[config.mk]
export PLATFORM = asap7
export DESIGN_NAME = npcnn_result_collector
export DESIGN_NICKNAME = d
export VERILOG_FILES = /design/src/rtl/npcnn_pkg.sv /design/src/rtl/npcnn_result_buf.sv /design/src/rtl/npcnn_result_collector.sv
export SDC_FILE = /design/constraint.sdc
export NUM_CORES = 1
export LEC_CHECK = 0
export BUFFER_PORTS_ARGS = -buffer_cell BUFx2_ASAP7_75t_R
export CAP_MARGIN = 25
export CORE_ASPECT_RATIO = 1.5
export CORE_MARGIN = 1
export CORE_UTILIZATION = 40
export CORNER = WC
export DETAILED_ROUTE_END_ITERATION = 10
export GPL_ROUTABILITY_DRIVEN = 1
export PLACE_DENSITY = 0.66
export REMOVE_ABC_BUFFERS = 1
export SYNTH_ARGS = -nofsm -noshare
export SYNTH_HDL_FRONTEND = slang
export SYNTH_SLANG_ARGS = --single-unit
[constraint.sdc]
# times in ps, capacitances in fF
create_clock -name clk -period 470 [get_ports clk]
set_input_delay 47 -clock clk [delete_from_list [all_inputs] [get_ports clk]]
set_output_delay 47 -clock clk [all_outputs]
set_load 1 [all_outputs]
[src/rtl/npcnn_pkg.sv]
`default_nettype none
// ============================================================================
// Module   : npcnn_pkg
// Purpose  : Shared widths, state encoding and output-size helper for the CNN.
// Revision : 1.0
// ============================================================================
package npcnn_pkg;

    localparam int RES_W = 20;

    localparam logic [1:0] ST_IDLE    = 2'd0;
    localparam logic [1:0] ST_COLLECT = 2'd1;
    localparam logic [1:0] ST_DRAIN   = 2'd2;

    // Output feature-map edge; engine and collector must agree on this.
    function automatic int o_size_f(input int a_size, input int f_size,
                                    input int stride, input int pad);
        return (a_size + 2 * pad - f_size) / stride + 1;
    endfunction

endpackage
`default_nettype wire

[src/rtl/npcnn_result_buf.sv]
`default_nettype none
// ============================================================================
// Module   : npcnn_result_buf
// Purpose  : DEPTH x W register array, one synchronous write, one async read.
// Revision : 1.0
// ============================================================================
module npcnn_result_buf #(
    parameter int DEPTH = 16,
    parameter int AW    = 4,
    parameter int W     = 20
) (
    input  logic          clk,
    input  logic          we_i,
    input  logic [AW-1:0] waddr_i,
    input  logic [W-1:0]  wdata_i,
    input  logic [AW-1:0] raddr_i,
    output logic [W-1:0]  rdata_o
);

    logic [W-1:0] mem_q [DEPTH];

    always_ff @(posedge clk) begin
        if (we_i) begin
            mem_q[waddr_i] <= wdata_i;
        end
    end

    assign rdata_o = mem_q[raddr_i];

endmodule
`default_nettype wire

[src/rtl/npcnn_result_collector.sv]
`default_nettype none
// ============================================================================
// Module   : npcnn_result_collector
// Purpose  : Buffers one output feature map, then drains it (optional ReLU)
//            over valid/ready with row/col tags.
// Revision : 1.0
// ============================================================================
module npcnn_result_collector
    import npcnn_pkg::*;
#(
    parameter int a_size     = 6,
    parameter int f_size     = 3,
    parameter int stride     = 1,
    parameter int zeropoping = 0,
    parameter int relu       = 1,
    localparam int O_SIZE = o_size_f(a_size, f_size, stride, zeropoping),
    localparam int DEPTH  = O_SIZE * O_SIZE,
    localparam int AW     = (DEPTH > 1) ? $clog2(DEPTH) : 1,
    localparam int CW     = (O_SIZE > 1) ? $clog2(O_SIZE) : 1,
    localparam int CNT_W  = $clog2(DEPTH + 1)
) (
    input  logic             clk,
    input  logic             reset,
    input  logic             start,
    input  logic [RES_W-1:0] in_data,
    input  logic             in_valid,
    input  logic             in_done,
    output logic [RES_W-1:0] out_data,
    output logic             out_valid,
    input  logic             out_ready,
    output logic [CW-1:0]    out_row,
    output logic [CW-1:0]    out_col,
    output logic             busy,
    output logic             frame_done,
    output logic             overflow,
    output logic             underrun
);

    logic [1:0]       state_q, state_d;
    logic [AW-1:0]    wr_ptr_q;
    logic [CNT_W-1:0] count_q, rd_ptr_q;
    logic [CW-1:0]    row_q, col_q;
    logic             frame_done_q, overflow_q, underrun_q;

    logic             w_wr, w_hs, w_last, w_drain_end;
    logic [CNT_W-1:0] w_cnt_next;
    logic [RES_W-1:0] w_rd;

    assign w_wr        = (state_q == ST_COLLECT) && in_valid && (count_q < CNT_W'(DEPTH));
    assign w_cnt_next  = count_q + CNT_W'(w_wr);
    assign w_hs        = out_valid && out_ready;
    assign w_last      = w_hs && (rd_ptr_q == count_q - CNT_W'(1));
    assign w_drain_end = (count_q == '0) || w_last;

    npcnn_result_buf #(
        .DEPTH (DEPTH),
        .AW    (AW),
        .W     (RES_W)
    ) u_buf (
        .clk     (clk),
        .we_i    (w_wr),
        .waddr_i (wr_ptr_q),
        .wdata_i (in_data),
        .raddr_i (rd_ptr_q[AW-1:0]),
        .rdata_o (w_rd)
    );

    always_ff @(posedge clk or negedge reset) begin
        if (!reset) begin
            state_q <= ST_IDLE;
        end else begin
            state_q <= state_d;
        end
    end

    always_comb begin
        state_d = state_q;
        case (state_q)
            ST_IDLE:    if (start) state_d = ST_COLLECT;
            ST_COLLECT: if ((count_q == CNT_W'(DEPTH)) || in_done) state_d = ST_DRAIN;
            ST_DRAIN:   if (w_drain_end) state_d = ST_IDLE;
            default:    state_d = ST_IDLE;
        endcase
    end

    always_comb begin
        busy      = (state_q == ST_COLLECT) || (state_q == ST_DRAIN);
        out_valid = (state_q == ST_DRAIN) && (rd_ptr_q < count_q);
        out_data  = '0;
        if (out_valid) begin
            out_data = ((relu != 0) && w_rd[RES_W-1]) ? '0 : w_rd;
        end
    end

    always_ff @(posedge clk or negedge reset) begin
        if (!reset) begin
            wr_ptr_q     <= '0;
            rd_ptr_q     <= '0;
            count_q      <= '0;
            row_q        <= '0;
            col_q        <= '0;
            frame_done_q <= 1'b0;
            overflow_q   <= 1'b0;
            underrun_q   <= 1'b0;
        end else begin
            frame_done_q <= 1'b0;
            case (state_q)
                ST_IDLE: begin
                    if (start) begin
                        wr_ptr_q   <= '0;
                        rd_ptr_q   <= '0;
                        count_q    <= '0;
                        row_q      <= '0;
                        col_q      <= '0;
                        overflow_q <= 1'b0;
                        underrun_q <= 1'b0;
                    end
                end
                ST_COLLECT: begin
                    if (w_wr) begin
                        wr_ptr_q <= wr_ptr_q + AW'(1);
                        count_q  <= w_cnt_next;
                    end
                    if (in_valid && !w_wr) overflow_q <= 1'b1;
                    // The same-cycle word counts toward a complete frame.
                    if (in_done && (w_cnt_next < CNT_W'(DEPTH))) underrun_q <= 1'b1;
                end
                ST_DRAIN: begin
                    if (in_valid) overflow_q <= 1'b1;
                    if (w_hs) begin
                        rd_ptr_q <= rd_ptr_q + CNT_W'(1);
                        if (col_q == CW'(O_SIZE - 1)) begin
                            col_q <= '0;
                            row_q <= row_q + CW'(1);
                        end else begin
                            col_q <= col_q + CW'(1);
                        end
                    end
                    if (w_drain_end) frame_done_q <= 1'b1;
                end
                default: ;
            endcase
        end
    end

    assign out_row    = row_q;
    assign out_col    = col_q;
    assign frame_done = frame_done_q;
    assign overflow   = overflow_q;
    assign underrun   = underrun_q;

endmodule
`default_nettype wire

==> results of run 1 <==
-- how the worst max path moves through the flow --
stage          cells past startpoint      endpoint  slack (ps)                    start
3_5_place_dp                       9  out_data[16]         -54  rd_ptr_q[0]$_DFFE_PN0P_
4_1_cts                           10  out_data[12]        -185  rd_ptr_q[0]$_DFFE_PN0P_
2_1_floorplan                      5   out_data[0]       -1944  rd_ptr_q[0]$_DFFE_PN0P_
5_1_grt                            9  out_data[16]        -199  rd_ptr_q[0]$_DFFE_PN0P_
6_report                           9  out_data[16]        -183  rd_ptr_q[0]$_DFFE_PN0P_
3_3_place_gp                       8  out_data[12]         -53  rd_ptr_q[0]$_DFFE_PN0P_
-- flip-flops by register name, summed over array words and instances, names as in the netlist --
register	count
u_buf.mem_q	320
count_q	5
rd_ptr_q	5
wr_ptr_q	4
out_col	2
out_row	2
state_q	2
frame_done	1
overflow	1
underrun	1
-- layer usage --
layer | wire length [µm] | vias to the layer above
M7 | 0 | -
M6 | 0 | 0
M5 | 77 | 0
M4 | 347 | 64
M3 | 2600 | 656
M2 | 2010 | 8907
M1 | - | 6375
-- metrics by stage --
step           TNS (ps)  setup slack, ps  std cells
6_report          -3468             -183       2203
5_1_grt           -3854             -199       2203
4_1_cts           -3495             -185       2200
3_5_place_dp      -1224            -53.7       2138
3_3_place_gp      -1175            -53.2       2138
2_1_floorplan    -61410            -1944       1754
-- worst max-delay path, stage by stage, from the launching register on --
cell,delay (ps)
DFFASRHQNx1_ASAP7_75t_R,101
BUFx6f_ASAP7_75t_R,44
AND2x4_ASAP7_75t_R,31
AO211x2_ASAP7_75t_R,33
OA211x2_ASAP7_75t_R,53
OR4x1_ASAP7_75t_R,59
AND5x2_ASAP7_75t_R,50
BUFx6f_ASAP7_75t_R,36
OA21x2_ASAP7_75t_R,36
BUFx3_ASAP7_75t_R,29
-- what timing repair did --
| item | 4_1_cts | 5_1_grt |
|---|---|---|
| pin swaps | 1 | 2 |
| hold endpoints to repair | 348 | 0 |
| hold buffers | 28 | 0 |
| resized for setup | 37 | 7 |
| gates cloned | 1 | 1 |
| setup endpoints to repair | 31 | 205 |
| setup buffers | 3 | 2 |
-- placed cells by master (no fill, tap or decap), types with 5 or more instances in the layout --
cell / n
BUFx2_ASAP7_75t_R: 109
OAI21x1_ASAP7_75t_R: 16
OA21x2_ASAP7_75t_R: 34
BUFx5_ASAP7_75t_R: 12
AO21x1_ASAP7_75t_R: 352
AND3x2_ASAP7_75t_R: 5
INVx1_ASAP7_75t_R: 157
OA211x2_ASAP7_75t_R: 150
TIEHIx1_ASAP7_75t_R: 23
BUFx3_ASAP7_75t_R: 30
AND4x1_ASAP7_75t_R: 6
NOR2x1_ASAP7_75t_R: 322
NAND2x1_ASAP7_75t_R: 150
AND2x2_ASAP7_75t_R: 45
BUFx4f_ASAP7_75t_R: 5
DFFASRHQNx1_ASAP7_75t_R: 23
DFFHQNx1_ASAP7_75t_R: 320
BUFx16f_ASAP7_75t_R: 16
AND3x1_ASAP7_75t_R: 45
BUFx6f_ASAP7_75t_R: 46
OR3x1_ASAP7_75t_R: 70
-- power by group --
group	switching, mW	leakage (nW)	internal (mW)	total [mW]
logic	0.322	2200	0.408	0.732
registers	0.0836	1100	0.877	0.962
clock network	0.226	149	0.238	0.464
-- cell families after synthesis --
| group | share of synthesized area |
|---|---|
| xor+xnor | 0.00541 |
| compound gates | 0.234 |
| other cells | 0.000369 |
| flops | 0.431 |
| buf+inv | 0.0863 |
| simple gates | 0.244 |
-- final cells by class --
type,instances,area [µm²],area share
multi-input cells,1226,115,0.445
flip-flops and latches,343,102,0.396
repair buffers,197,19.2,0.0746
inverters,162,7.19,0.0279
clock buffers,28,6.85,0.0266
well taps,220,6.42,0.0249
tie cells,24,1.05,0.00407
clock inverters,3,0.277,0.00107
==> results.md, run 1 <==
- Synth top area share: 0.394
- Placer Congestion: 0.576
- Average cell area after synthesis: 0.125 µm²
- Top-count cell post-synth: AO21x1_ASAP7_75t_R
- Max clock buf depth: 3
- Layout Nets: 1999
- Post-synthesis async set-or-reset flop share: 0.0671
- Fill cell count: ~2800
- CP max FO: 10
- Number of buffer cells added on primary ports: 53
- Clock Skew: 11.0 ps
- Via count of the first global-routing pass: 14500
- Distinct cell type count of the synthesized netlist: 39
- Area of the mapped netlist: 237 µm²
- Fraction of the yosys area taken by sequential cells: 0.431
- Min-Delay Path Depth: 3
- Smallest setup slack after layout: -183 ps
- Shortest clock period the worst path allows after layout: 653 ps
- Global-route wire length before repair: 7.69 mm
- Max-slew headroom: 0.433
- Worst hold slack: 6.97 ps
- Final ANT Viol Nets: 0
- Leading area contributor after synthesis: DFFHQNx1_ASAP7_75t_R
- Root buffer cell: BUFx8_ASAP7_75t_R
- Depth of the worst register-to-register path: 8
- DRC: 0
- Busiest layer in global routing: M2
- FP Rows: 110
- Area overhead of the layout relative to synthesis: 8.74%
- Post-synth top flop: DFFHQNx1_ASAP7_75t_R
- Clock tree from TritonCTS: done
- Number of H-tree levels: 1
- Core region area: 589 µm²
- Total congestion overflow after global routing: 0
- DP HPWL: 3.25 mm
- Post-layout utilization of the core: 0.438
- Leakage dissipation: between 3000 and 4000 nW
- Share of cells above drive strength 1: 0.244
- Clock latency reported for the late side of the worst-skew pair: 125 ps
- Beginning of the worst hold path: in_data[9]
- Finished Cell Area: 258 µm²
- Count of synthesis-stage warnings from yosys: 1
- Setup Viol. Count Final: 23
- Number of detailed-route iterations in the first pass: 4
- Number of violations of the max-capacitance limit: 0
- Slew Limit Fails: 0
- Total power draw: 2.16 mW
- Worst setup EP type: primary output
- Antenna diode count: 0
- Vias per cell: about 7.3
- Instance count of the mapped netlist: approximately 1900
- Final worst path period share: 1.39
- Full die area: a little under 700 µm²
- Clock-pin slew on the worst setup and hold paths: 28 ps
- Reg2Reg Launch Point: rd_ptr_q[0]$_DFFE_PN0P_
- Highest Clock Rate: around 1500 MHz
- Flip-flop and latch count after synthesis: 343
- M2 usage: 0.200
- DRT Wirelength: 5.03 mm
- Die H: 31.8 µm
- Kind of path behind the tightest hold check: input port to flip-flop
- Critical path class: flip-flop to primary output
- Ports: 55
- Worst R2R Setup Slack: -6 ps
- Starting DRC count in detailed routing: 321
- Sort of element at the start of the critical path: flip-flop
- Placement-stage cell area: 247 µm²
- Unrepaired setup endpoints after global routing: yes
- Synth top area cells: DFFHQNx1_ASAP7_75t_R 39%, AO21x1_ASAP7_75t_R 13%, NOR2x1_ASAP7_75t_R 12%
- Arrival time worst endpoint: 606 ps
- Final hold viol count: 0
- Die W: 21.9 µm
- TritonCTS Sinks: 343
- Run status: finished, violations left
- Data required time of the worst path: 423 ps
- Starting density of the core: 0.403
- TritonCTS Buffers: 19
- Grt M4 use: 0.0100
- Endpoint of the worst register-to-register path: rd_ptr_q[2]$_DFFE_PN0P_
- Violations in the final reports: negative setup slack
- Power density normalized to cell area: 8370 nW/µm²
- VDD IR-drop max: 2920 µV
- Post-synth top cells: 352 x AO21x1_ASAP7_75t_R, 322 x NOR2x1_ASAP7_75t_R, 320 x DFFHQNx1_ASAP7_75t_R, 160 x INVx1_ASAP7_75t_R
- End of the worst hold path: u_buf.mem_q[2][9]$_DFFE_PP_
- Routed via count: approximately 16000
- M3 capacity usage during global routing: 0.189
- Pin count of the biggest net entering global routing: 38
- Slew at the pin with the worst max-slew slack: 182 ps
- Total track usage: 0.0856
- WL/cell: roughly 2.3 µm
Power figures use the tool's default switching activity.
==> run 2: changes to the inputs <==
--- a/config.mk
+++ b/config.mk
@@ -9,11 +9,11 @@
 export CAP_MARGIN = 25
 export CORE_ASPECT_RATIO = 1.5
 export CORE_MARGIN = 1
-export CORE_UTILIZATION = 40
+export CORE_UTILIZATION = 45
 export CORNER = WC
 export DETAILED_ROUTE_END_ITERATION = 10
 export GPL_ROUTABILITY_DRIVEN = 1
-export PLACE_DENSITY = 0.66
+export PLACE_DENSITY = 0.71
 export REMOVE_ABC_BUFFERS = 1
 export SYNTH_ARGS = -nofsm -noshare
 export SYNTH_HDL_FRONTEND = slang
==> run 2 against run 1 <==
The run still ends with negative setup slack unresolved. Via count increased by 0.52%. Power down 0.63%. Utilization rose by 5.4 points. Largest power group unchanged. Clock skew rose by 1.4 ps. Worst hold slack better by 0.13 ps. Wire length is 1.5% lower.
==> results.md, run 2 (synthesis results as in run 1) <==
- Slew at the pin with the worst max-slew slack: 192 ps
- Biggest register: u_buf.mem_q
- Routed via count: 16100
- Worst slack after detailed placement: -63.6 ps
- Full die area: 624 µm²
- Clock-pin slew on the worst setup and hold paths: 26 ps
- Clock tree from TritonCTS: done
- Smallest setup slack after layout: -187 ps
- Share of cells above drive strength 1: 0.242
- VDD IR-drop max: 3210 µV
- CP max FO: 7
- Run status: finished, violations left
- Commonest non-fill, non-tap cell in the layout: AO21x1_ASAP7_75t_R
- Number of buffer cells added on primary ports: 53
- Max clock buf depth: 3
- Clock latency reported for the late side of the worst-skew pair: 125 ps
- Final hold viol count: 0
- Number of detailed-route iterations in the first pass: 4
- DRC: 0
- Ports: 55
- WL/cell: 2.27 µm
- Sum of routed wire segments on M2: 1.91 mm
- Shortest clock period the worst path allows after layout: 657 ps
- Unrepaired setup endpoints after global routing: yes
- Starting DRC count in detailed routing: 305
- Number of H-tree levels: 1
- Placer Congestion: 0.551
- Max-slew headroom: 0.399
- Global-route wire length before repair: 7.61 mm
- Area overhead of the layout relative to synthesis: 7.76%
- Via count of the first global-routing pass: 14600
- Layout Nets: between 1500 and 2000
- Root buffer cell: BUFx8_ASAP7_75t_R
- TritonCTS Buffers: 19
- Critical path class: flip-flop to primary output
- Max FFs per register: 320
- Starting density of the core: 0.456
- Sort of element at the start of the critical path: flip-flop
- Slew Limit Fails: 0
- M3 layer wire length in the routed design: 2.53 mm
- Violations in the final reports: negative setup slack
- Depth of the worst register-to-register path: 9
- Final worst path period share: 1.40
- Largest regs: u_buf.mem_q (320), count_q (5), rd_ptr_q (5)
- Die W: 20.7 µm
- Post-layout instance count excluding filler cells: approximately 2200
- Accumulated negative setup slack: -3815 ps
- Setup Viol. Count Final: 31
- Power density normalized to cell area: 8400 nW/µm²
- Kind of path behind the tightest hold check: input port to flip-flop
- Number of violations of the max-capacitance limit: 0
- Final ANT Viol Nets: 0
- Worst setup EP type: primary output
- Min-Delay Path Depth: 4
- Vias per cell: ~7.4
- DRT Wirelength: 4.96 mm
- FP Rows: 103
- Data required time of the worst path: 423 ps
- Total congestion overflow after global routing: 0
- Clock Skew: between 10 and 15 ps
- Highest-count cells in the layout ignoring fill and taps: 352 x AO21x1_ASAP7_75t_R, 322 x NOR2x1_ASAP7_75t_R, 320 x DFFHQNx1_ASAP7_75t_R, 157 x INVx1_ASAP7_75t_R
- Arrival time worst endpoint: 610 ps
- Pin count of the biggest net entering global routing: 48
- Total track usage: 0.0945
- Antenna diode count: 0
- Die H: roughly 30 µm
- Leakage dissipation: 3360 nW
- Highest Clock Rate: approximately 1500 MHz
- Instance count after placement with tap cells included: 2121
- TritonCTS Sinks: 343
- M4 Wirelength: roughly 430 µm
- Core region area: 520 µm²
- DP HPWL: 3.05 mm
run 2: power by group:
part,leakage (nW),internal [mW],switching (mW)
clock network,145,0.227,0.233
logic,2110,0.402,0.319
registers,1100,0.877,0.0833
total,3360,1.51,0.635
run 2: worst max-delay path, stage by stage (launching register included):
cell                     delay [ps]
DFFASRHQNx1_ASAP7_75t_R         106
BUFx6f_ASAP7_75t_R               43
AND2x4_ASAP7_75t_R               29
AO211x2_ASAP7_75t_R              32
OA211x2_ASAP7_75t_R              52
OR4x1_ASAP7_75t_R                62
AND5x2_ASAP7_75t_R               54
BUFx6f_ASAP7_75t_R               41
OA21x2_ASAP7_75t_R               30
BUFx3_ASAP7_75t_R                27
run 2: cell type report:
class	count	area [µm²]
Sequential cell	343	102
Inverter	162	7.17
Tap cell	206	6.01
Multi-Input combinational cell	1225	115
Tie cell	24	1.05
Timing Repair Buffer	192	17.4
Clock inverter	5	0.671
Fill cell	2566	264
Clock buffer	27	6.50
run 2: final timing paths:
kind / from / to / slack, ps
max: rd_ptr_q[0]$_DFFE_PN0P_ / out_data[5] / -187
max reg2reg: rd_ptr_q[0]$_DFFE_PN0P_ / out_col[1]$_DFFE_PN0P_ / -37
min reg2reg: u_buf.mem_q[5][5]$_DFFE_PP_ / u_buf.mem_q[5][5]$_DFFE_PP_ / 102
min: start / rd_ptr_q[4]$_DFFE_PN0P_ / 7
max in group asynchronous: reset / count_q[1]$_DFFE_PN0P_ / 409
min in group asynchronous: reset / out_row[1]$_DFFE_PN0P_ / 15
run 2: metrics by stage:
stage | hold slack (ps) | power [mW] | instance area [µm²] | utilization
floorplan | 18.8 | 1.49 | 225 | -
global placement | 83.5 | 1.68 | 245 | 0.472
detailed placement | 82.7 | 1.69 | 245 | 0.472
CTS | 2.96 | 2.15 | 255 | 0.491
global route | 2.15 | 2.21 | 255 | 0.491
finish | 7.10 | 2.14 | 255 | 0.491
run 2: metal layers:
layer | track usage | up-vias | part of all wire
M7 | 0 | - | 0
M6 | 0 | 0 | 0
M5 | 0.0158 | 0 | 0.018
M4 | 0.0102 | 71 | 0.087
M3 | 0.208 | 810 | 0.51
M2 | 0.221 | 8845 | 0.38
M1 | - | 6360 | -
run 2: repair_timing:
action	CTS	global route
hold buffers	28	0
pin swaps	8	3
gates resized for setup	29	2
hold endpoints to repair	348	0
setup buffers	2	0
setup endpoints to repair	30	31
cloned	1	0
==> run 3: changes to the inputs <==
--- a/config.mk
+++ b/config.mk
@@ -5,6 +5,7 @@
 export SDC_FILE = /design/constraint.sdc
 export NUM_CORES = 1
 export LEC_CHECK = 0
+export ABC_AREA = 1
 export BUFFER_PORTS_ARGS = -buffer_cell BUFx2_ASAP7_75t_R
 export CAP_MARGIN = 25
 export CORE_ASPECT_RATIO = 1.5
==> run 3 against run 2 <==
The run ends with negative hold slack, negative setup slack unresolved. Area after synthesis increased by 6.4%. Clock-buffer cell count increased by 3. Power increased by 8.8%. Combinational power increased by 20%. Utilization increased by 0.75 points. Die area increased by 5.8%. Critical path depth unchanged. Wire length increased by 20%.
==> results.md, run 3 <==
- Shortest clock period the worst path allows after layout: approximately 600 ps
- Full die area: 661 µm²
- FP Rows: 107
- Sort of element at the start of the critical path: flip-flop
- Unrepaired setup endpoints after global routing: yes
- Pin count of the biggest net entering global routing: 80
- Via count of the first global-routing pass: 16400
- Total congestion overflow after global routing: 0
- Final ANT Viol Nets: 0
- Highest Clock Rate: 1640 MHz
- Starting density of the core: 0.453
- Global-route wire length before repair: just over 9 mm
- Complex-gate fraction of the synthesized area: 0.323
- Total power draw: 2.33 mW
- Max-slew headroom: 0.369
- M3 capacity usage during global routing: 0.251
- DP HPWL: roughly 4.0 mm
- Power density normalized to cell area: 8400 nW/µm²
- Number of buffer cells added on primary ports: 53
- Largest regs: u_buf.mem_q (320), count_q (5), rd_ptr_q (5)
- Arrival time worst endpoint: 563 ps
- Accumulated negative setup slack: -2838 ps
- Vias per cell: 8.15
- Max FFs per register: 320
- Kind of path behind the tightest hold check: input port to flip-flop
- Post-synthesis async set-or-reset flop share: 0.0671
- Starting DRC count in detailed routing: 376
- M2 usage: 0.240
- Placer Congestion: ~0.59
- Synth top area share: 0.370
- Setup Viol. Count Final: 30
- Commonest non-fill, non-tap cell in the layout: OAI21x1_ASAP7_75t_R
- Adder and majority gate portion of the synthesized area: 0
- DRC: 0
- Core region area: 557 µm²
- Instance count after placement with tap cells included: 2104
- Data required time of the worst path: 423 ps
- Grt M4 use: 0.0131
- Violations in the final reports: negative hold slack, negative setup slack
- Post-synth top flop: DFFHQNx1_ASAP7_75t_R
- Max clock buf depth: 3
- Number of detailed-route iterations in the first pass: 4
- Layout Nets: 1987
- Post-layout instance count excluding filler cells: about 2200
- Synth top area cells: DFFHQNx1_ASAP7_75t_R 37%, OAI21x1_ASAP7_75t_R 18%, OR4x1_ASAP7_75t_R 6.5%
- Root buffer cell: BUFx8_ASAP7_75t_R
- Post-layout utilization of the core: 0.499
- Slew Limit Fails: 0
- WL/cell: 2.73 µm
- Leakage dissipation: 3730 nW
- TritonCTS Sinks: 343
- DRT Wirelength: roughly 6 mm
- Count of synthesis-stage warnings from yosys: 1
- Post-synthesis share of cell area spent on and, or, nand and nor gates: 0.192
- Final hold viol count: 1
- Antenna diode count: 0
- Distinct cell type count of the synthesized netlist: 36
- Highest-count cells in the layout ignoring fill and taps: 385 x OAI21x1_ASAP7_75t_R, 320 x DFFHQNx1_ASAP7_75t_R, 161 x OR4x1_ASAP7_75t_R, 159 x NAND2x1_ASAP7_75t_R, 144 x BUFx2_ASAP7_75t_R
- Share of cells above drive strength 1: 0.197
- Slew at the pin with the worst max-slew slack: 202 ps
- Largest family of logic cells by synthesized area: compound AO/OA/AOI/OAI gates
- Average cell area after synthesis: 0.136 µm²
- Clock Skew: 12.2 ps
- Post-synth top cells: 385 x OAI21x1_ASAP7_75t_R, 320 x DFFHQNx1_ASAP7_75t_R, 161 x NAND2x1_ASAP7_75t_R, 161 x OR4x1_ASAP7_75t_R, 145 x NOR2x1_ASAP7_75t_R
- Clock tree from TritonCTS: done
- Die H: 31.0 µm
- Biggest register: u_buf.mem_q
- Clock-pin slew on the worst setup and hold paths: about 29 ps
- VDD IR-drop max: 3560 µV
- Critical path class: flip-flop to primary output
- Fill cell count: 2772
- Flip-flop and latch count after synthesis: between 300 and 400
- Worst setup EP type: primary output
- Die W: 21.3 µm
- Area overhead of the layout relative to synthesis: 10.2%
- Clock latency reported for the late side of the worst-skew pair: ~130 ps
- Placement-stage cell area: 264 µm²
- Busiest layer in global routing: M3
- Routed via count: ~18000
- Run status: finished, violations left
- TritonCTS Buffers: 19
- Smallest setup slack after layout: -140 ps
- Top-count cell post-synth: OAI21x1_ASAP7_75t_R
- Ports: 55
- Finished Cell Area: between 200 and 300 µm²
- Fraction of synthesized cell area in xor and xnor cells: 0.00700
- Number of H-tree levels: 1
- CP max FO: 23
- Number of violations of the max-capacitance limit: 0
- Fraction of the yosys area taken by sequential cells: 0.405
- Worst hold slack: -0.366 ps
- Area of the mapped netlist: between 200 and 300 µm²
- Instance count of the mapped netlist: 1858
- Total track usage: 0.108
- Worst slack after detailed placement: -18.4 ps
- Final worst path period share: 1.30
- Leading area contributor after synthesis: DFFHQNx1_ASAP7_75t_R
[run 3: report_power, final]
group          internal, mW  switching [mW]
Clock                 0.282           0.237
Combinational         0.383           0.480
Sequential            0.864          0.0840
Total                  1.53           0.802
[run 3: area by class of cell]
type	count	area [µm²]	area share
Tie cell	24	1.05	0.00378
Multi-Input combinational cell	1261	132	0.474
Timing Repair Buffer	252	25.4	0.0913
Tap cell	214	6.24	0.0225
Sequential cell	343	102	0.367
Clock inverter	3	0.496	0.00178
Inverter	60	2.92	0.0105
Clock buffer	30	7.98	0.0287
[run 3: cells by family after synthesis]
family / after synthesis
AOI/OAI and AO/OA: 733
xor gates and xnor gates: 11
buffers and inverters: 252
DFF: 343
other: 2
and+or+nand+nor: 517
[run 3: final timing paths]
kind	from	end	slack (ps)	cells past startpoint
setup / recovery	rd_ptr_q[0]$_DFFE_PN0P_	out_data[1]	-140	9
hold / removal	in_data[10]	u_buf.mem_q[7][10]$_DFFE_PP_	-0.4	3
setup reg to reg	rd_ptr_q[1]$_DFFE_PN0P_	out_col[1]$_DFFE_PN0P_	-43	12
hold reg to reg	u_buf.mem_q[8][16]$_DFFE_PP_	u_buf.mem_q[8][16]$_DFFE_PP_	75	1
max in group asynchronous	reset	rd_ptr_q[4]$_DFFE_PN0P_	406	4
min in group asynchronous	reset	overflow$_DFFE_PN0P_	11	4
[run 3: repair_timing]
action / in CTS / in global routing
setup buffers: 3 / 5
resized for setup: 34 / 18
endpoints found under the hold margin: 173 / 2
pin swaps: 4 / 3
cloned: 3 / 1
hold buffers: 36 / 2
setup endpoints to repair: 27 / 99
[run 3: critical path, cell delays in order (launching register included)]
cell and delay [ps]:
DFFASRHQNx1_ASAP7_75t_R 102, BUFx6f_ASAP7_75t_R 45, NAND2x1_ASAP7_75t_R 47, BUFx10_ASAP7_75t_R 63, OAI22x1_ASAP7_75t_R 33, OAI21x1_ASAP7_75t_R 27
AOI21x1_ASAP7_75t_R 22, AOI21x1_ASAP7_75t_R 34, NOR2x2_ASAP7_75t_R 19, BUFx3_ASAP7_75t_R 29
[run 3: metal layers]
| layer | part of all wire | up-vias | wire, µm |
|---|---|---|---|
| M1 | - | 6632 | - |
| M2 | 0.35 | 10100 | 2090 |
| M3 | 0.54 | 1059 | 3250 |
| M4 | 0.092 | 75 | 551 |
| M5 | 0.012 | 0 | 74 |
| M6 | 0 | 0 | 0 |
| M7 | 0 | - | 0 |
